`config.mk`:
```
export PLATFORM = asap7
export DESIGN_NAME = mem_loader
export DESIGN_NICKNAME = d
export VERILOG_FILES = /design/src/rtl/processor_pkg.sv /design/src/rtl/load_port_driver.sv /design/src/rtl/mem_loader.sv
export SDC_FILE = /design/constraint.sdc
export NUM_CORES = 1
export LEC_CHECK = 0
export BUFFER_PORTS_ARGS = -buffer_cell BUFx2_ASAP7_75t_R
export CORE_ASPECT_RATIO = 0.8
export CORE_MARGIN = 1
export CORE_UTILIZATION = 50
export CORNER = TC
export CTS_CLUSTER_SIZE = 28
export DETAILED_ROUTE_END_ITERATION = 8
export PLACE_DENSITY_LB_ADDON = 0.2
export SYNTH_ARGS = -nofsm -noshare
export SYNTH_HDL_FRONTEND = slang
export SYNTH_SLANG_ARGS = --single-unit
```
`constraint.sdc`:
```
# times in ps, capacitances in fF
create_clock -name clk -period 449 [get_ports clk]
set_clock_uncertainty 10 [all_clocks]
set_input_delay 44.9 -clock clk [delete_from_list [all_inputs] [get_ports clk]]
set_output_delay 44.9 -clock clk [all_outputs]
set_load 0.5 [all_outputs]
```
`src/rtl/processor_pkg.sv`:
```
// -----------------------------------------------------------------------------
// processor_pkg
// Shared definitions for the boot-time memory loader:
//   - memory geometry (RAM2Kx32): ADDRESS_WIDTH, DATA_WIDTH, MEM_DEPTH
//   - active-low strobe levels STROBE_ON / STROBE_OFF
//   - loader_state_t, the loader session state enum
// -----------------------------------------------------------------------------
package processor_pkg;

    localparam int ADDRESS_WIDTH = 11;
    localparam int DATA_WIDTH    = 32;
    localparam int MEM_DEPTH     = 2048;

    // Memory strobes (cen/wen/oen) are active-low
    localparam logic STROBE_ON  = 1'b0;
    localparam logic STROBE_OFF = 1'b1;

    typedef enum logic [2:0] {
        IDLE    = 3'd0,
        LOAD_IM = 3'd1,
        LOAD_DM = 3'd2,
        DRAIN   = 3'd3,
        RELEASE = 3'd4,
        RUN     = 3'd5
    } loader_state_t;

endpackage

```
`src/rtl/load_port_driver.sv`:
```
// -----------------------------------------------------------------------------
// load_port_driver
// Registered write-port driver for one memory. An accept pulse in cycle N
// produces a single write (cen=0, wen=0, oen=1) in cycle N+1 at the given
// index with the given data; strobes are inactive in every other cycle.
// Ports:
//   clk, rst        clock, synchronous active-high reset
//   accept          word accepted for this memory this cycle
//   index, data     word address and word value to write
//   cen, wen, oen   active-low memory strobes (registered)
//   addr, datain    memory address / write data (registered, held between writes)
// -----------------------------------------------------------------------------
module load_port_driver
    import processor_pkg::*;
#(
    parameter int AW = ADDRESS_WIDTH,
    parameter int DW = DATA_WIDTH
) (
    input  logic          clk,
    input  logic          rst,
    input  logic          accept,
    input  logic [AW-1:0] index,
    input  logic [DW-1:0] data,
    output logic          cen,
    output logic          wen,
    output logic          oen,
    output logic [AW-1:0] addr,
    output logic [DW-1:0] datain
);

    logic          cen_q, cen_d;
    logic          wen_q, wen_d;
    logic          oen_q, oen_d;
    logic [AW-1:0] addr_q, addr_d;
    logic [DW-1:0] datain_q, datain_d;

    // Next write-port values: one write cycle per accepted word
    always_comb begin
        oen_d = STROBE_OFF;
        if (accept) begin
            cen_d    = STROBE_ON;
            wen_d    = STROBE_ON;
            addr_d   = index;
            datain_d = data;
        end else begin
            cen_d    = STROBE_OFF;
            wen_d    = STROBE_OFF;
            addr_d   = addr_q;
            datain_d = datain_q;
        end
    end

    // Write-port registers
    always_ff @(posedge clk) begin
        if (rst) begin
            cen_q    <= STROBE_OFF;
            wen_q    <= STROBE_OFF;
            oen_q    <= STROBE_OFF;
            addr_q   <= {AW{1'b0}};
            datain_q <= {DW{1'b0}};
        end else begin
            cen_q    <= cen_d;
            wen_q    <= wen_d;
            oen_q    <= oen_d;
            addr_q   <= addr_d;
            datain_q <= datain_d;
        end
    end

    assign cen    = cen_q;
    assign wen    = wen_q;
    assign oen    = oen_q;
    assign addr   = addr_q;
    assign datain = datain_q;

endmodule

```
`src/rtl/mem_loader.sv`:
```
// -----------------------------------------------------------------------------
// mem_loader
// Boot-time initiator for the processor memory load port. After a start pulse
// it takes im_words stream words into instruction memory, then dm_words into
// data memory (each clamped to MEM_DEPTH), holding the core in reset, then
// drains the last write, drops loading, and releases core_rst_n.
// Ports:
//   clk, rst                 clock, synchronous active-high reset
//   start                    one-cycle session request (honoured in IDLE only)
//   im_words, dm_words       word counts, ADDRESS_WIDTH+1 bits
//   in_valid/in_data/in_ready  stream handshake (in_ready registered)
//   loading                  processor loading select
//   im_*_load, dm_*_load     active-low strobes, address and data per memory
//   core_rst_n               processor reset, low until release
//   busy, done               session in progress / one-cycle release pulse
//   checksum                 only with LOADER_CHECKSUM_EN: mod-2^DATA_WIDTH sum
//                            of the words accepted this session
// -----------------------------------------------------------------------------
module mem_loader #(
    parameter int ADDRESS_WIDTH = processor_pkg::ADDRESS_WIDTH,
    parameter int DATA_WIDTH    = processor_pkg::DATA_WIDTH,
    parameter int MEM_DEPTH     = processor_pkg::MEM_DEPTH
) (
    input  logic                     clk,
    input  logic                     rst,
    input  logic                     start,
    input  logic [ADDRESS_WIDTH:0]   im_words,
    input  logic [ADDRESS_WIDTH:0]   dm_words,
    input  logic                     in_valid,
    input  logic [DATA_WIDTH-1:0]    in_data,
    output logic                     in_ready,
    output logic                     loading,
    output logic                     im_cen_load,
    output logic                     im_wen_load,
    output logic                     im_oen_load,
    output logic [ADDRESS_WIDTH-1:0] im_addr_load,
    output logic [DATA_WIDTH-1:0]    im_datain_load,
    output logic                     dm_cen_load,
    output logic                     dm_wen_load,
    output logic                     dm_oen_load,
    output logic [ADDRESS_WIDTH-1:0] dm_addr_load,
    output logic [DATA_WIDTH-1:0]    dm_datain_load,
    output logic                     core_rst_n,
    output logic                     busy,
    output logic                     done
`ifdef LOADER_CHECKSUM_EN
    ,
    output logic [DATA_WIDTH-1:0]    checksum
`endif
);

    import processor_pkg::*;

    localparam int              CW      = ADDRESS_WIDTH + 1;
    localparam logic [CW-1:0]   DEPTH_W = CW'(MEM_DEPTH);
    localparam logic [CW-1:0]   ZERO_W  = {CW{1'b0}};
    localparam logic [CW-1:0]   ONE_W   = {{ADDRESS_WIDTH{1'b0}}, 1'b1};

    loader_state_t state_q, state_d;
    logic [CW-1:0] im_words_q, im_words_d, dm_words_q, dm_words_d;
    logic [CW-1:0] idx_q, idx_d;
    logic [CW-1:0] im_clamp_s, dm_clamp_s, idx_inc_s, target_s;
    logic          session_start_s, accept_s, last_s, im_accept_s, dm_accept_s;
    logic          in_ready_q, in_ready_d, loading_q, loading_d;
    logic          busy_q, busy_d, done_q, done_d, core_rst_n_q, core_rst_n_d;

    assign session_start_s = (state_q == IDLE) && start;
    assign accept_s        = in_valid && in_ready_q;
    assign im_accept_s     = accept_s && (state_q == LOAD_IM);
    assign dm_accept_s     = accept_s && (state_q == LOAD_DM);
    assign idx_inc_s       = idx_q + ONE_W;
    assign last_s          = (idx_inc_s == target_s);

    // Clamp requested counts to the memory depth; pick the active phase's count
    always_comb begin
        if (im_words > DEPTH_W) im_clamp_s = DEPTH_W;
        else                    im_clamp_s = im_words;
        if (dm_words > DEPTH_W) dm_clamp_s = DEPTH_W;
        else                    dm_clamp_s = dm_words;
        if (state_q == LOAD_IM) target_s = im_words_q;
        else                    target_s = dm_words_q;
    end

    // Session counts are latched at start; word index restarts per memory
    always_comb begin
        if (session_start_s) begin
            im_words_d = im_clamp_s;
            dm_words_d = dm_clamp_s;
        end else begin
            im_words_d = im_words_q;
            dm_words_d = dm_words_q;
        end
        if (accept_s) begin
            if (last_s) idx_d = ZERO_W;
            else        idx_d = idx_inc_s;
        end else begin
            idx_d = idx_q;
        end
    end

    // Next-state logic
    always_comb begin
        state_d = state_q;
        case (state_q)
            IDLE: begin
                if (!start)                 state_d = IDLE;
                else if (im_clamp_s != ZERO_W) state_d = LOAD_IM;
                else if (dm_clamp_s != ZERO_W) state_d = LOAD_DM;
                else                        state_d = DRAIN;
            end
            LOAD_IM: begin
                if (accept_s && last_s) begin
                    if (dm_words_q != ZERO_W) state_d = LOAD_DM;
                    else                      state_d = DRAIN;
                end else begin
                    state_d = LOAD_IM;
                end
            end
            LOAD_DM: begin
                if (accept_s && last_s) state_d = DRAIN;
                else                    state_d = LOAD_DM;
            end
            DRAIN:   state_d = RELEASE;
            RELEASE: state_d = RUN;
            RUN:     state_d = RUN;
            default: state_d = IDLE;
        endcase
    end

    // Next values of the registered control outputs. in_ready is cleared in
    // the cycle the session's final word is accepted, so no extra word is taken.
    always_comb begin
        in_ready_d   = 1'b0;
        loading_d    = 1'b0;
        busy_d       = 1'b0;
        done_d       = 1'b0;
        core_rst_n_d = 1'b0;
        case (state_q)
            IDLE: begin
                if (start) begin
                    loading_d  = 1'b1;
                    busy_d     = 1'b1;
                    in_ready_d = (im_clamp_s != ZERO_W) || (dm_clamp_s != ZERO_W);
                end else begin
                    loading_d  = 1'b0;
                    busy_d     = 1'b0;
                    in_ready_d = 1'b0;
                end
            end
            LOAD_IM: begin
                loading_d  = 1'b1;
                busy_d     = 1'b1;
                in_ready_d = !(accept_s && last_s && (dm_words_q == ZERO_W));
            end
            LOAD_DM: begin
                loading_d  = 1'b1;
                busy_d     = 1'b1;
                in_ready_d = !(accept_s && last_s);
            end
            DRAIN: begin
                busy_d = 1'b1;
            end
            RELEASE: begin
                core_rst_n_d = 1'b1;
                done_d       = 1'b1;
            end
            RUN: begin
                core_rst_n_d = 1'b1;
            end
            default: begin
                loading_d = 1'b0;
            end
        endcase
    end

    // State, counters and control-output registers
    always_ff @(posedge clk) begin
        if (rst) begin
            state_q      <= IDLE;
            im_words_q   <= ZERO_W;
            dm_words_q   <= ZERO_W;
            idx_q        <= ZERO_W;
            in_ready_q   <= 1'b0;
            loading_q    <= 1'b0;
            busy_q       <= 1'b0;
            done_q       <= 1'b0;
            core_rst_n_q <= 1'b0;
        end else begin
            state_q      <= state_d;
            im_words_q   <= im_words_d;
            dm_words_q   <= dm_words_d;
            idx_q        <= idx_d;
            in_ready_q   <= in_ready_d;
            loading_q    <= loading_d;
            busy_q       <= busy_d;
            done_q       <= done_d;
            core_rst_n_q <= core_rst_n_d;
        end
    end

    assign in_ready   = in_ready_q;
    assign loading    = loading_q;
    assign busy       = busy_q;
    assign done       = done_q;
    assign core_rst_n = core_rst_n_q;

    load_port_driver #(.AW(ADDRESS_WIDTH), .DW(DATA_WIDTH)) u_im_port (
        .clk    (clk),
        .rst    (rst),
        .accept (im_accept_s),
        .index  (idx_q[ADDRESS_WIDTH-1:0]),
        .data   (in_data),
        .cen    (im_cen_load),
        .wen    (im_wen_load),
        .oen    (im_oen_load),
        .addr   (im_addr_load),
        .datain (im_datain_load)
    );

    load_port_driver #(.AW(ADDRESS_WIDTH), .DW(DATA_WIDTH)) u_dm_port (
        .clk    (clk),
        .rst    (rst),
        .accept (dm_accept_s),
        .index  (idx_q[ADDRESS_WIDTH-1:0]),
        .data   (in_data),
        .cen    (dm_cen_load),
        .wen    (dm_wen_load),
        .oen    (dm_oen_load),
        .addr   (dm_addr_load),
        .datain (dm_datain_load)
    );

`ifdef LOADER_CHECKSUM_EN
    logic [DATA_WIDTH-1:0] checksum_q, checksum_d;

    // Running wrap-around sum of accepted words, restarted with each session
    always_comb begin
        if (session_start_s)  checksum_d = {DATA_WIDTH{1'b0}};
        else if (accept_s)    checksum_d = checksum_q + in_data;
        else                  checksum_d = checksum_q;
    end

    // Checksum register
    always_ff @(posedge clk) begin
        if (rst) checksum_q <= {DATA_WIDTH{1'b0}};
        else     checksum_q <= checksum_d;
    end

    assign checksum = checksum_q;
`endif

endmodule

```
`asap7_excerpts/config.mk`:
```
# Some lines of asap7/config.mk
# The design's config.mk overrides what is set with ?=.
export DONT_USE_CELLS          = *x1p*_ASAP7* *xp*_ASAP7*
export DONT_USE_CELLS          += SDF* ICG*
export MIN_ROUTING_LAYER       ?= M2
export MIN_CLK_ROUTING_LAYER   ?= M4
export MAX_ROUTING_LAYER       ?= M7
```
`asap7_excerpts/tech.lef`:
```
# Some lines of asap7/lef/asap7_tech_1x_201209.lef
LAYER M1
  TYPE ROUTING ;
  DIRECTION VERTICAL ;
  PITCH 0.036 ;
  WIDTH 0.018 ;
END M1
LAYER M2
  TYPE ROUTING ;
  DIRECTION HORIZONTAL ;
  WIDTH 0.018 ;
  PITCH 0.045 0.036 ;
END M2
LAYER M3
  TYPE ROUTING ;
  DIRECTION VERTICAL ;
  PITCH 0.036 ;
  WIDTH 0.018 ;
END M3
LAYER M4
  TYPE ROUTING ;
  DIRECTION HORIZONTAL ;
  PITCH 0.048 ;
  WIDTH 0.024 ;
END M4
LAYER M5
  TYPE ROUTING ;
  DIRECTION VERTICAL ;
  PITCH 0.048 ;
  WIDTH 0.024 ;
END M5
LAYER M6
  TYPE ROUTING ;
  DIRECTION HORIZONTAL ;
  PITCH 0.064 ;
  WIDTH 0.032 ;
END M6
LAYER M7
  TYPE ROUTING ;
  DIRECTION VERTICAL ;
  PITCH 0.064 ;
  WIDTH 0.032 ;
  TYPE ROUTING ;
  DIRECTION VERTICAL ;
END M7
# Some lines of asap7/lef/asap7sc7p5t_28_R_1x_220121a.lef
SITE asap7sc7p5t
  CLASS CORE ;
  SIZE 0.054 BY 0.270 ;
END asap7sc7p5t
```
`asap7_excerpts/setRC.tcl`:
```
# Some lines of asap7/setRC.tcl
# Resistance in kohm and capacitance in fF, per um of wire. Final timing uses extracted values instead.
set_layer_rc -layer M2 -resistance 4.62311E-02 -capacitance 1.84542E-01
set_layer_rc -layer M3 -resistance 3.63251E-02 -capacitance 1.53955E-01
set_layer_rc -layer M4 -resistance 2.03083E-02 -capacitance 1.89434E-01
set_layer_rc -layer M5 -resistance 1.93005E-02 -capacitance 1.71593E-01
set_layer_rc -layer M6 -resistance 1.18619E-02 -capacitance 1.76146E-01
set_layer_rc -layer M7 -resistance 1.25311E-02 -capacitance 1.47030E-01
set_wire_rc -signal -resistance 3.23151E-02 -capacitance 1.73323E-01
set_wire_rc -clock -resistance 5.13971E-02 -capacitance 1.44549E-01
```
`asap7_excerpts/cells.lib`:
```
/* Excerpt of the cell library that the flow read, with its values unchanged. Cells: for some kinds
   of gate, the type with the most instances after synthesis (run 1). Some cells of the worst setup
   path after layout (run 1) are included. Delay tables are given for some arcs of that path, cut to
   the rows and columns near its slews and loads. Where several tables fit an arc's edges, the
   slowest sets its delay; tables that set no delay on this path are left out. All files have the
   units and conditions of the first. Everything else is left out. */
/* asap7/lib/NLDM/asap7sc7p5t_AO_RVT_TT_nldm_211120.lib.gz */
library (asap7sc7p5t_AO_RVT_TT_nldm_211120) {
  delay_model : table_lookup;
  capacitive_load_unit (1,ff);
  leakage_power_unit : "1pW";
  time_unit : "1ps";
  voltage_unit : "1V";
  input_threshold_pct_fall : 50;
  input_threshold_pct_rise : 50;
  nom_temperature : 25;
  nom_voltage : 0.7;
  output_threshold_pct_fall : 50;
  output_threshold_pct_rise : 50;
  slew_lower_threshold_pct_fall : 10;
  slew_lower_threshold_pct_rise : 10;
  slew_upper_threshold_pct_fall : 90;
  slew_upper_threshold_pct_rise : 90;
  operating_conditions (PVT_0P7V_25C) {
    process : 1;
    temperature : 25;
    voltage : 0.7;
  }
  lu_table_template (delay_template_7x7_x1) {
    variable_1 : input_net_transition;
    variable_2 : total_output_net_capacitance;
  }
  cell (AO21x1_ASAP7_75t_R) {
    area : 0.08748;
    leakage_power () {
      value : 121.333;
    }
    pin (Y) {
      direction : output;
      function : "(A1 * A2) + (B)";
    }
    pin (A1) {
      direction : input;
      capacitance : 0.556025;
    }
    pin (A2) {
      direction : input;
      capacitance : 0.57002;
    }
    pin (B) {
      direction : input;
      capacitance : 0.570737;
    }
  }
  cell (AO221x1_ASAP7_75t_R) {
    area : 0.1458;
    pin (Y) {
      direction : output;
      function : "(A1 * A2) + (B1 * B2) + (C)";
      timing () {
        related_pin : "C";
        timing_sense : positive_unate;
        timing_type : combinational;
        when : "(A1 * !A2 * B1 * !B2)";
        cell_fall (delay_template_7x7_x1) {
          index_1 ("10, 20");
          index_2 ("0.72, 1.44, 2.88");
          values ( \
            "30.5744, 34.1732, 40.1273", \
            "33.0316, 36.6469, 42.5917" \
          );
        }
      }
    }
    pin (A1) {
      direction : input;
      capacitance : 0.47191;
    }
    pin (A2) {
      direction : input;
      capacitance : 0.437606;
    }
    pin (B1) {
      direction : input;
      capacitance : 0.517836;
    }
    pin (B2) {
      direction : input;
      capacitance : 0.484954;
    }
    pin (C) {
      direction : input;
      capacitance : 0.481658;
    }
  }
}
/* asap7/lib/NLDM/asap7sc7p5t_INVBUF_RVT_TT_nldm_220122.lib.gz */
library (asap7sc7p5t_INVBUF_RVT_TT_nldm_211120) {
  lu_table_template (delay_template_7x7_x1) {
    variable_1 : input_net_transition;
    variable_2 : total_output_net_capacitance;
  }
  cell (BUFx2_ASAP7_75t_R) {
    area : 0.0729;
    leakage_power () {
      value : 136.426;
    }
    pin (Y) {
      direction : output;
      function : "A";
    }
    pin (A) {
      direction : input;
      capacitance : 0.534279;
    }
  }
  cell (BUFx3_ASAP7_75t_R) {
    area : 0.08748;
    pin (Y) {
      direction : output;
      function : "A";
      timing () {
        related_pin : "A";
        timing_sense : positive_unate;
        timing_type : combinational;
        cell_fall (delay_template_7x7_x1) {
          index_1 ("20, 40");
          index_2 ("2.88, 5.76, 11.52");
          values ( \
            "24.2364, 27.9728, 34.4761", \
            "30.5576, 34.4179, 41.1153" \
          );
        }
      }
    }
    pin (A) {
      direction : input;
      capacitance : 0.62959;
    }
  }
  cell (INVx1_ASAP7_75t_R) {
    area : 0.04374;
    leakage_power () {
      value : 51.1588;
    }
    pin (Y) {
      direction : output;
      function : "!A";
    }
    pin (A) {
      direction : input;
      capacitance : 0.619928;
    }
  }
}
/* asap7/lib/NLDM/asap7sc7p5t_OA_RVT_TT_nldm_211120.lib.gz */
library (asap7sc7p5t_OA_RVT_TT_nldm_211120) {
  cell (OA211x2_ASAP7_75t_R) {
    area : 0.11664;
    leakage_power () {
      value : 158.446;
    }
    pin (Y) {
      direction : output;
      function : "(A1 * B * C) + (A2 * B * C)";
    }
    pin (A1) {
      direction : input;
      capacitance : 0.488092;
    }
    pin (A2) {
      direction : input;
      capacitance : 0.516908;
    }
    pin (B) {
      direction : input;
      capacitance : 0.393812;
    }
    pin (C) {
      direction : input;
      capacitance : 0.404454;
    }
  }
}
/* asap7/lib/NLDM/asap7sc7p5t_SEQ_RVT_TT_nldm_220123.lib */
library (asap7sc7p5t_SEQ_RVT_TT_nldm_220123) {
  lu_table_template (delay_template_7x7) {
    variable_1 : input_net_transition;
    variable_2 : total_output_net_capacitance;
  }
  cell (DFFHQNx1_ASAP7_75t_R) {
    area : 0.2916;
    leakage_power () {
      value : 229.737;
    }
    pin (QN) {
      direction : output;
      function : "IQN";
      timing () {
        related_pin : "CLK";
        timing_sense : non_unate;
        timing_type : rising_edge;
        cell_fall (delay_template_7x7) {
          index_1 ("5, 10, 20");
          index_2 ("1.44, 2.88, 5.76");
          values ( \
            "50.6291, 58.9449, 71.3712", \
            "52.3665, 60.6831, 73.1098", \
            "55.6394, 63.9543, 76.3841" \
          );
        }
      }
    }
    pin (CLK) {
      direction : input;
      capacitance : 0.474736;
    }
    pin (D) {
      direction : input;
      capacitance : 0.558822;
    }
    ff (IQN,IQNN) {
      clocked_on : "CLK";
      next_state : "!D";
    }
  }
}
/* asap7/lib/NLDM/asap7sc7p5t_SIMPLE_RVT_TT_nldm_211120.lib.gz */
library (asap7sc7p5t_SIMPLE_RVT_TT_nldm_211120) {
  lu_table_template (delay_template_7x7_x1) {
    variable_1 : input_net_transition;
    variable_2 : total_output_net_capacitance;
  }
  cell (AND3x1_ASAP7_75t_R) {
    area : 0.08748;
    pin (Y) {
      direction : output;
      function : "(A * B * C)";
      timing () {
        related_pin : "C";
        timing_sense : positive_unate;
        timing_type : combinational;
        cell_fall (delay_template_7x7_x1) {
          index_1 ("20, 40");
          index_2 ("0.72, 1.44");
          values ( \
            "20.4921, 23.1757", \
            "25.9776, 28.7748" \
          );
        }
      }
    }
    pin (A) {
      direction : input;
      capacitance : 0.589755;
    }
    pin (B) {
      direction : input;
      capacitance : 0.553015;
    }
    pin (C) {
      direction : input;
      capacitance : 0.55229;
    }
  }
  cell (AND4x1_ASAP7_75t_R) {
    area : 0.10206;
    pin (Y) {
      direction : output;
      function : "(A * B * C * D)";
      timing () {
        related_pin : "D";
        timing_sense : positive_unate;
        timing_type : combinational;
        cell_fall (delay_template_7x7_x1) {
          index_1 ("10, 20");
          index_2 ("0.72, 1.44");
          values ( \
            "17.7459, 20.509", \
            "21.4189, 24.1359" \
          );
        }
      }
    }
    pin (A) {
      direction : input;
      capacitance : 0.59462;
    }
    pin (B) {
      direction : input;
      capacitance : 0.552521;
    }
    pin (C) {
      direction : input;
      capacitance : 0.549304;
    }
    pin (D) {
      direction : input;
      capacitance : 0.567779;
    }
  }
  cell (OR4x2_ASAP7_75t_R) {
    area : 0.11664;
    pin (Y) {
      direction : output;
      function : "(A) + (B) + (C) + (D)";
      timing () {
        related_pin : "D";
        timing_sense : positive_unate;
        timing_type : combinational;
        cell_fall (delay_template_7x7_x1) {
          index_1 ("10, 20, 40");
          index_2 ("5.76, 11.52, 23.04");
          values ( \
            "58.6112, 70.5957, 91.2721", \
            "60.4721, 72.4576, 93.1224", \
            "63.8221, 75.8434, 96.5163" \
          );
        }
      }
    }
    pin (A) {
      direction : input;
      capacitance : 0.594252;
    }
    pin (B) {
      direction : input;
      capacitance : 0.551577;
    }
    pin (C) {
      direction : input;
      capacitance : 0.548324;
    }
    pin (D) {
      direction : input;
      capacitance : 0.565738;
    }
  }
  cell (OR5x1_ASAP7_75t_R) {
    area : 0.11664;
    pin (Y) {
      direction : output;
      function : "(A) + (B) + (C) + (D) + (E)";
      timing () {
        related_pin : "E";
        timing_sense : positive_unate;
        timing_type : combinational;
        cell_fall (delay_template_7x7_x1) {
          index_1 ("20, 40");
          index_2 ("0.72, 1.44, 2.88");
          values ( \
            "48.4148, 52.9409, 60.2208", \
            "51.6454, 56.1852, 63.4548" \
          );
        }
      }
    }
    pin (A) {
      direction : input;
      capacitance : 0.516661;
    }
    pin (B) {
      direction : input;
      capacitance : 0.469667;
    }
    pin (C) {
      direction : input;
      capacitance : 0.468006;
    }
    pin (D) {
      direction : input;
      capacitance : 0.468636;
    }
    pin (E) {
      direction : input;
      capacitance : 0.505944;
    }
  }
}
```
# Use of the excerpt's cells after synthesis (run 1)
# cell n area_um2
set synth_cells_by_type {}
lappend synth_cells_by_type {DFFHQNx1 132 38.491}
lappend synth_cells_by_type {INVx1 119 5.205}
lappend synth_cells_by_type {OA211x2 97 11.314}
lappend synth_cells_by_type {BUFx2 65 4.738}
lappend synth_cells_by_type {AO21x1 52 4.549}
lappend synth_cells_by_type {AND3x1 34 2.974}
lappend synth_cells_by_type {AND4x1 19 1.939}
lappend synth_cells_by_type {AO221x1 8 1.166}
lappend synth_cells_by_type {OR5x1 8 0.933}
lappend synth_cells_by_type {BUFx3 1 0.087}
lappend synth_cells_by_type {{other types (19)} 196 20.791}
lappend synth_cells_by_type {total 731 92.189}

# Worst setup path after layout (run 1), arc by arc
# Extracted parasitics: loads include the wires, and delays are computed at the effective capacitance, not at the whole load.
dict set report layout_path_start {
  path_kind {register to register}
  launch_clock_arrival_ps 82.7
}
# cell arc edges input_wire_delay_ps input_transition_ps fanout output_load_fF arc_delay_ps t_out_ps
set layout_arcs {}
lappend layout_arcs {DFFHQNx1 CLK->QN rise->fall 0.0 14.5 2 1.51 54.2 136.9}
lappend layout_arcs {OR4x1 D->Y fall->fall 0.1 25.5 3 2.69 50.1 187.1}
lappend layout_arcs {OR5x1 E->Y fall->fall 0.3 28.3 3 2.84 61.2 248.6}
lappend layout_arcs {OR3x1 C->Y fall->fall 0.3 32.0 3 2.35 40.7 289.6}
lappend layout_arcs {AND3x1 C->Y fall->fall 0.2 23.8 1 0.71 21.5 311.2}
lappend layout_arcs {OR5x1 C->Y fall->fall 0.1 8.5 3 2.02 51.1 362.4}
lappend layout_arcs {OR4x2 D->Y fall->fall 0.2 26.4 9 5.93 61.4 424.0}
lappend layout_arcs {BUFx3 A->Y fall->fall 1.3 34.6 5 3.05 29.0 454.3}
lappend layout_arcs {AND4x1 D->Y fall->fall 0.2 12.4 1 0.79 18.9 473.4}
lappend layout_arcs {AO221x1 C->Y fall->fall 0.1 12.4 1 0.81 31.6 505.0}
dict set report layout_capture {
  t_arrival_ps 505.1
  required_time_ps 514.1
  path_slack_ps 9.0
}

==> results.py, run 1 <==
metrics = {
    "detailed_routing": {
        "vias_per_cell": 7.45,
        "vias": 7853,
        "routedWlPerCell_um": 2.07,
        "postRouteAntennaNets": 0,
        "drtPass1Iterations": 4,
        "drcViolationCount": 0,
        "routed_wl_mm": 2.18,
        "first_iter_violations": 157,
    },
    "synth": {
        "synth_top_area_share_pct": 41.8,
        "async_flop_share_pct": 0,
        "ys_ff_latch": 132,
        "ys_seq_area_share_pct": 41.8,
        "synthTopCellsByArea": "DFFHQNx1, OA211x2, INVx1, BUFx2, AO21x1",
        "yosys.area.top_type": "DFFHQNx1",
        "syn_area_sq_um": 92.2,
        "syn_inst": 731,
        "yosysUniqueCellTypes": 29,
        "dominantRegCellSynth": "DFFHQNx1",
        "syn-mean-instance-area_sq_um": 0.126,
        "yosys_warnings": 1,
    },
    "setup_path": {
        "path_depth": 9,
        "critPathSlowestCell": "OR4x2",
        "crit_type": "register to register",
        "reg2reg_depth": 9,
        "cpPeakStageDelay_ps": 61,
        "critical_path_required_ps": 514,
        "cp_cell_sequence": "OR4x1, OR5x1, OR3x1, AND3x1, OR5x1, OR4x2, BUFx3, AND4x1, AO221x1",
        "endpoint_kind": "register",
        "cp_max_fo": 9,
        "worstPathArrival_ps": 505,
        "crit_family": "simple AND/OR/NAND/NOR gates",
        "cp_num_buf_inv": 1,
        "path_common_cell": "OR5x1",
        "startpoint_type": "register",
    },
    "place": {
        "dp_slack_ps": 5.58,
        "port_buffers": 154,
        "placed_area_sq_um": 103,
        "globalplace.congestion": 0.557,
        "hpwl_mm": 1.46,
    },
    "timing": {
        "setup_tns_ps": 0,
        "fin_ws_ps": 8.97,
        "max_clock_freq_mhz": 2270,
        "rsz0062_at_grt": "no",
        "max_slew.worst_pin.slew_ps": 205,
        "setup-violations-final": 0,
        "timing.slew.headroom_pct": 35.8,
        "fin_crit_sh_pct": 98.0,
        "hold_ws_ps": 4.76,
        "hold_violations": 0,
        "finalMaxSlewViolations": 0,
        "fin_crit_ps": 440,
    },
    "clock_tree": {
        "cts_tree": "done",
        "cts.sinks": 132,
        "clockBufferDepth": 2,
        "clock_latency_ps": 83,
        "cts_made_buffers": 17,
        "cts_root_buf": "BUFx4",
        "htree_levels": 4,
        "clk_pin_slew_ps": 15,
    },
    "pwr": {
        "vdd_drop_max_mv": 3.99,
        "fin_total_pwr_uw": 886,
        "powerDensity_nw_per_um2": 7630,
        "power_leakage_nw": 117,
    },
    "floorplan": {
        "core_sq_um": 180,
        "die_area_sq_um": 243,
        "die_w_um": 17.2,
        "io_pins": 157,
        "die_y_um": 14.1,
        "start_util_pct": 51.3,
        "rows": 44,
    },
    "global_route": {
        "grt_pass1_vias": 7059,
        "grt_max_degree": 55,
        "grt_pass1_wl_mm": 3.39,
        "gr-total-overflow": 0,
        "grt_usage_pct": 10.7,
    },
    "layout": {
        "n_antenna_cell": 0,
        "final_nets": 1013,
        "layout.cells.most_common": "BUFx2",
        "drive_above_1_share_pct": 48.6,
        "final_area_sq_um": 116,
        "layout_common_cells": "BUFx2, DFFHQNx1, INVx1",
        "syn2layout_area_growth_pct": 25.9,
    },
    "worst_hold_path": {
        "hold_class": "input port to register",
        "holdPathStages": 3,
    },
    "run": {
        "cap_violations": 0,
    },
    "run_status": {
        "outcome": "completed",
    },
}
[per-stage QoR]
| stage | util (%) | cells |
|---|---|---|
| detailed placement | 57.5 | 932 |
| CTS | 63.3 | 1022 |
| floorplan | - | 732 |
| global placement | 57.5 | 932 |
| finish | 64.6 | 1054 |
| global route | 64.6 | 1054 |
[tightest hold or removal path, delay by kind of cell]
family	cells	cell delay, ps
AO/OA/AOI/OAI	1	30
buffers and inverters	2	34
[power by group]
part           internal, mW  switching, mW  leakage (nW)
Combinational        0.0546         0.0557          78.8
Clock                 0.260          0.148          8.86
Sequential            0.363        0.00478          29.1
Total                 0.678          0.209           117
[registers in the layout, indices dropped and copies added (netlist names), 3 cells and up]
signal,count
dm_words_q,12
idx_q,12
im_words_q,12
state_q,3
u_dm_port.addr,11
u_dm_port.datain,32
u_im_port.addr,11
u_im_port.datain,32
[metal layers]
layer  part of all wire (%)  up-vias  track usage, %  routed length [um]
M3                       47      550            20.3                1020
M7                        0        -               0                   0
M4                      9.3      108            3.53                 203
M1                        -     2979               -                   -
M2                       40     4216            25.1                 869
M5                      4.0        0            3.60                  87
M6                        0        0               0                   0
[kinds of logic after synthesis]
family,count (synthesis),share of synthesized area [%]
other,1,0.0474
AOI/OAI and AO/OA,213,26.2
and+or+nand+nor,189,19.3
buffers and inverters,188,11.3
xor gates and xnor gates,8,1.39
DFF,132,41.8
[timing repair]
action	in CTS	in global routing
pin swaps	0	1
setup buffers	0	1
endpoints found under the hold margin	56	31
hold buffers	58	31
endpoints found under the setup margin	2	4
resized for setup	1	0
[path summary, 6_finish.rpt]
path	from	end	slack, ps
max	idx_q[6]$_SDFFE_PP0P_	idx_q[1]$_SDFFE_PP0P_	9
min	in_data[17]	u_dm_port.datain[17]$_SDFFE_PP0P_	5
max reg2reg	idx_q[6]$_SDFFE_PP0P_	idx_q[1]$_SDFFE_PP0P_	9
min reg2reg	u_im_port.datain[30]$_SDFFE_PP0P_	u_im_port.datain[30]$_SDFFE_PP0P_	65
[area by class of cell]
type / count / area, sq um
Clock buffer: 26 / 5.47
Sequential cell: 132 / 38.5
Tie cell: 2 / 0.0875
Fill cell: 923 / 63.5
Clock inverter: 6 / 0.758
Timing Repair Buffer: 271 / 20.3
Tap cell: 88 / 2.57
Multi-Input combinational cell: 410 / 43.2
Inverter: 119 / 5.22
[cells in the mapped netlist (6+ instances only)]
cell      number
OR3x1         48
BUFx2         65
OA31x2        10
AND2x2         8
XNOR2x2        8
AO221x1        8
DFFHQNx1     132
OA21x2        37
INVx1        119
OA211x2       97
AND4x1        19
OR4x1         11
OR5x1          8
AO21x1        52
NOR2x1        39
AND3x1        34
NOR3x1         6
NAND2x1        9
Note: power is estimated with default switching activity, not from simulation.
==> inputs of run 2 (changes only) <==
- CORE_UTILIZATION: 50 -> 27
- PLACE_DENSITY: not set -> 0.49
- PLACE_DENSITY_LB_ADDON: 0.2 -> not set
==> run 2 against run 1 <==
Via count shrank 1.9%. Routed wire length grew 15%. First-iteration DRC count grew 14%. Final cell count grew 3.7%. Worst hold slack gained 1.0 ps. Utilization shrank 29 points. Die area grew 73%. Critical path type unchanged. Highest routed layer unchanged.
==> results.py, run 2 (same netlist as run 1, synthesis figures left out) <==
metrics = {
    "run_status": {
        "outcome": "completed",
    },
    "timing": {
        "setup_tns_ps": 0,
        "finalMaxSlewViolations": 0,
        "fin_crit_ps": 437,
        "timing.slew.headroom_pct": 54.2,
        "hold_violations": 0,
        "rsz0062_at_grt": "no",
        "max_slew.worst_pin.slew_ps": 146,
        "fin_crit_sh_pct": 97.4,
        "max_clock_freq_mhz": 2290,
        "setup-violations-final": 0,
    },
    "detailed_routing": {
        "m2Wirelength_mm": 1.17,
        "routedWlPerCell_um": 2.29,
        "first_iter_violations": 179,
        "routed_wl_mm": 2.51,
        "vias_per_cell": 7.05,
        "drtPass1Iterations": 3,
        "wl_m3_mm": 1.05,
        "wl_m4_um": 203,
        "drcViolationCount": 0,
        "vias": 7704,
        "postRouteAntennaNets": 0,
    },
    "layout": {
        "final_nets": 1020,
        "fillerInstances": 1638,
        "drive_above_1_share_pct": 48.9,
        "syn2layout_area_growth_pct": 27.5,
        "layout.cells.most_common": "BUFx2",
        "n_antenna_cell": 0,
        "layout_common_cells": "BUFx2, DFFHQNx1, INVx1",
        "instances_no_fill": 1093,
    },
    "clock_tree": {
        "htree_levels": 4,
        "cts_tree": "done",
        "clockBufferDepth": 2,
        "cts_made_buffers": 17,
        "cts.sinks": 132,
        "clock_latency_ps": 85,
        "postCtsSetupBuffers": 0,
        "clk_pin_slew_ps": 15,
        "cts_root_buf": "BUFx4",
    },
    "floorplan": {
        "die_y_um": 18.5,
        "die_area_sq_um": 420,
        "start_util_pct": 27.6,
        "rows": 60,
        "core_sq_um": 334,
        "die_w_um": 22.7,
        "io_pins": 157,
    },
    "setup_path": {
        "cp_max_fo": 11,
        "crit_type": "register to register",
        "startpoint_type": "register",
        "endpoint_kind": "register",
        "timing.reg2reg.setup_slack_ps": 12,
        "critical_path_required_ps": 518,
        "worstPathArrival_ps": 506,
    },
    "global_route": {
        "grt_pass1_vias": 6979,
        "gr-total-overflow": 0,
        "grt_pass1_wl_mm": 3.79,
        "grt_usage_pct": 7.18,
        "grt_max_degree": 54,
    },
    "place": {
        "hpwl_mm": 1.71,
        "dp_cells": 968,
        "port_buffers": 154,
        "globalplace.congestion": 0.540,
    },
    "worst_hold_path": {
        "hold_class": "input port to register",
    },
    "pwr": {
        "vdd_drop_max_mv": 2.86,
        "powerDensity_nw_per_um2": 7490,
        "power_leakage_nw": 118,
    },
    "run": {
        "cap_violations": 0,
    },
}
run 2: critical path, cell delays in order, from the launching register on:
cell and delay, ps:
DFFHQNx1 54, OR4x1 49, OR5x1 60, OR3x1 41, AND3x1 21, OR5x1 50
OR4x2 60, BUFx3 34, AND4x1 21, AO221x1 30
run 2: cell type report:
class	count	area, sq um	area share [%]
Multi-Input combinational cell	410	43.2	36.8
Tie cell	2	0.0875	0.0744
Clock buffer	23	4.88	4.16
Timing Repair Buffer	278	21.0	17.8
Clock inverter	9	1.15	0.980
Inverter	119	5.22	4.44
Tap cell	120	3.50	2.98
Sequential cell	132	38.5	32.8
run 2: through the flow:
stage / utilization, % / total power [mW] / area [sq um] / worst slack (ps) / hold WS (ps)
after CTS: 35.2 / 0.886 / 118 / 7.18 / 1.51
final: 35.2 / 0.880 / 118 / 11.6 / 5.80
after global placement: 31.3 / 0.478 / 105 / 17.1 / 65.4
after detailed placement: 31.3 / 0.478 / 105 / 12.1 / 65.6
after global routing: 35.2 / 0.902 / 118 / 1.94 / 0.302
after floorplan: - / 0.453 / 92.2 / 11.3 / 45.7
run 2: power by group:
part	switching, mW	internal [mW]
clock	0.161	0.239
combinational	0.0569	0.0553
sequential	0.00488	0.363
total	0.223	0.657
run 2: worst paths after layout:
path | from | to | cells past startpoint
setup reg to reg | idx_q[6]$_SDFFE_PP0P_ | idx_q[1]$_SDFFE_PP0P_ | 9
hold reg to reg | u_im_port.addr[2]$_SDFFE_PP0P_ | u_im_port.addr[2]$_SDFFE_PP0P_ | 2
hold / removal | dm_words[7] | dm_words_q[7]$_SDFFE_PP0P_ | 4
setup / recovery | idx_q[6]$_SDFFE_PP0P_ | idx_q[1]$_SDFFE_PP0P_ | 9
run 2: repair_timing:
item / CTS / global route
hold endpoints to repair: 88 / 0
hold buffers: 93 / 0
setup endpoints to repair: 0 / 1
resized for setup: 0 / 1
run 2: metal layers:
layer	share of wire, %	track usage (%)	vias up
M7	0	0	-
M6	0	0	0
M5	3.4	2.19	0
M4	8.1	2.72	106
M3	42	12.4	404
M2	47	18.1	4201
M1	-	-	2993
==> inputs of run 3 (changes only) <==
- GPL_TIMING_DRIVEN: not set -> 0
- PLACE_DENSITY: 0.49 -> 0.47
- clock period: 449 -> 550 ps (I/O delays scaled with it)
==> run 3 against run 2 <==
Die area unchanged. Register-to-register slack better by 64 ps. Non-clock buffer count stayed put. Maximum frequency shrank 7.8%. Clock power is 6.5% lower. Total power is 13% lower. Critical path depth stayed put. Global-route usage rose by 0.23 points. Final area up 0.20%. Sequential power is 18% lower. Worst setup slack better by 64 ps.
==> results.py, run 3 (same netlist as run 1, synthesis figures left out) <==
metrics = {
    "floorplan": {
        "die_area_sq_um": 420,
        "rows": 60,
        "core_sq_um": 334,
        "io_pins": 157,
        "die_y_um": 18.5,
        "die_w_um": 22.7,
        "start_util_pct": 27.6,
    },
    "clock_tree": {
        "cts_root_buf": "BUFx4",
        "postCtsSetupBuffers": 0,
        "cts.sinks": 132,
        "clk_pin_slew_ps": 16,
        "clockBufferDepth": 2,
        "cts_made_buffers": 17,
        "htree_levels": 4,
        "cts_tree": "done",
        "clock_latency_ps": 87,
        "ctsResizeCount": 0,
        "cts.hold.buffers_added": 55,
    },
    "detailed_routing": {
        "routedWlPerCell_um": 2.38,
        "drtPass1Iterations": 4,
        "first_iter_violations": 106,
        "m2Wirelength_mm": 1.23,
        "wl_m3_mm": 1.09,
        "routed_wl_mm": 2.60,
        "top_layer": "M5",
        "drcViolationCount": 0,
        "postRouteAntennaNets": 0,
        "wl_m4_um": 192,
        "vias": 7569,
        "vias_per_cell": 6.93,
    },
    "timing": {
        "finalMaxSlewViolations": 0,
        "max_slew.worst_pin.slew_ps": 80.4,
        "hold_violations": 0,
        "fin_ws_ps": 75.9,
        "fin_crit_sh_pct": 86.2,
        "setup-violations-final": 0,
        "setup_tns_ps": 0,
        "timing.slew.headroom_pct": 74.9,
        "max_clock_freq_mhz": 2110,
        "hold_ws_ps": 6.04,
        "rsz0062_at_grt": "no",
        "fin_crit_ps": 474,
    },
    "layout": {
        "layout_common_cells": "BUFx2, DFFHQNx1, INVx1",
        "final_nets": 1020,
        "finish.utilization_pct": 35.2,
        "instances_no_fill": 1092,
        "drive_above_1_share_pct": 48.7,
        "syn2layout_area_growth_pct": 27.7,
        "final_area_sq_um": 118,
        "layout.cells.most_common": "BUFx2",
        "n_antenna_cell": 0,
    },
    "setup_path": {
        "critPathSlowestCell": "DFFHQNx1",
        "crit_type": "register to register",
        "cp_cell_sequence": "OR3x2, OR3x2, OA211x2, OR4x1, OR5x1, OR4x1, BUFx6f, OA211x2, AO221x1",
        "r2r_end": "idx_q[7]$_SDFFE_PP0P_",
        "worstPathArrival_ps": 543,
        "critical_path_required_ps": 619,
        "timing.reg2reg.setup_slack_ps": 76,
        "reg2reg_depth": 9,
        "startpoint_type": "register",
        "cp_num_buf_inv": 1,
        "cpPeakStageDelay_ps": 75,
        "endpoint_kind": "register",
        "worstReg2RegStart": "idx_q[2]$_SDFFE_PP0P_",
        "crit_family": "simple AND/OR/NAND/NOR gates",
        "cp_max_fo": 10,
    },
    "worst_hold_path": {
        "hold_class": "input port to register",
        "holdCritStartpoint": "rst",
        "holdPathEnd": "idx_q[9]$_SDFFE_PP0P_",
        "holdPathStages": 3,
    },
    "global_route": {
        "grt_pass1_vias": 6838,
        "grt_usage_pct": 7.42,
        "grt_pass1_wl_mm": 3.85,
        "gr-total-overflow": 0,
        "grt_max_degree": 17,
    },
    "place": {
        "globalplace.congestion": 0.542,
        "placed_area_sq_um": 107,
        "port_buffers": 154,
        "hpwl_mm": 1.98,
        "dp_slack_ps": 82.4,
        "dp_cells": 1006,
    },
    "run_status": {
        "outcome": "completed",
    },
    "pwr": {
        "vdd_drop_max_mv": 2.85,
        "fin_total_pwr_uw": 766,
        "powerDensity_nw_per_um2": 6500,
        "power_leakage_nw": 118,
    },
    "run": {
        "cap_violations": 0,
    },
}
==> run 3: per-layer routing <==
layer  vias up  track usage (%)
M1        2992                -
M2        4074             18.9
M3         395             12.8
M4         108             2.65
M7           -                0
M6           0                0
M5           0             2.31
==> run 3: where the power goes <==
part | switching [mW] | internal, mW
Combinational | 0.0467 | 0.0446
Sequential | 0.00429 | 0.296
Clock | 0.123 | 0.251
Total | 0.174 | 0.592
==> run 3: worst register-to-register path: cells and delay by family, from the launching register on <==
family,cells,stage delay [ps]
AO/OA/AOI/OAI,3,109
flip-flops,1,75
buffers and inverters,1,27
AND/OR/NAND/NOR,5,246
==> run 3: how the worst max path moves through the flow <==
stage	slack (ps)	cells past startpoint	start	to
3_3_place_gp	83	9	idx_q[2]$_SDFFE_PP0P_	state_q[1]$_SDFF_PP0_
6_report	76	9	idx_q[2]$_SDFFE_PP0P_	idx_q[7]$_SDFFE_PP0P_
2_1_floorplan	112	10	idx_q[1]$_SDFFE_PP0P_	idx_q[7]$_SDFFE_PP0P_
4_1_cts	77	9	idx_q[2]$_SDFFE_PP0P_	idx_q[7]$_SDFFE_PP0P_
3_5_place_dp	82	9	idx_q[2]$_SDFFE_PP0P_	idx_q[7]$_SDFFE_PP0P_
5_1_grt	62	9	idx_q[2]$_SDFFE_PP0P_	idx_q[7]$_SDFFE_PP0P_
==> run 3: layout make-up <==
type	count	area, sq um
Clock buffer	27	6.40
Multi-Input combinational cell	410	43.2
Buffer	69	5.23
Sequential cell	132	38.5
Tap cell	120	3.50
Fill cell	1629	216
Timing Repair Buffer	209	15.2
Tie cell	2	0.0875
Inverter	119	5.21
Clock inverter	4	0.379
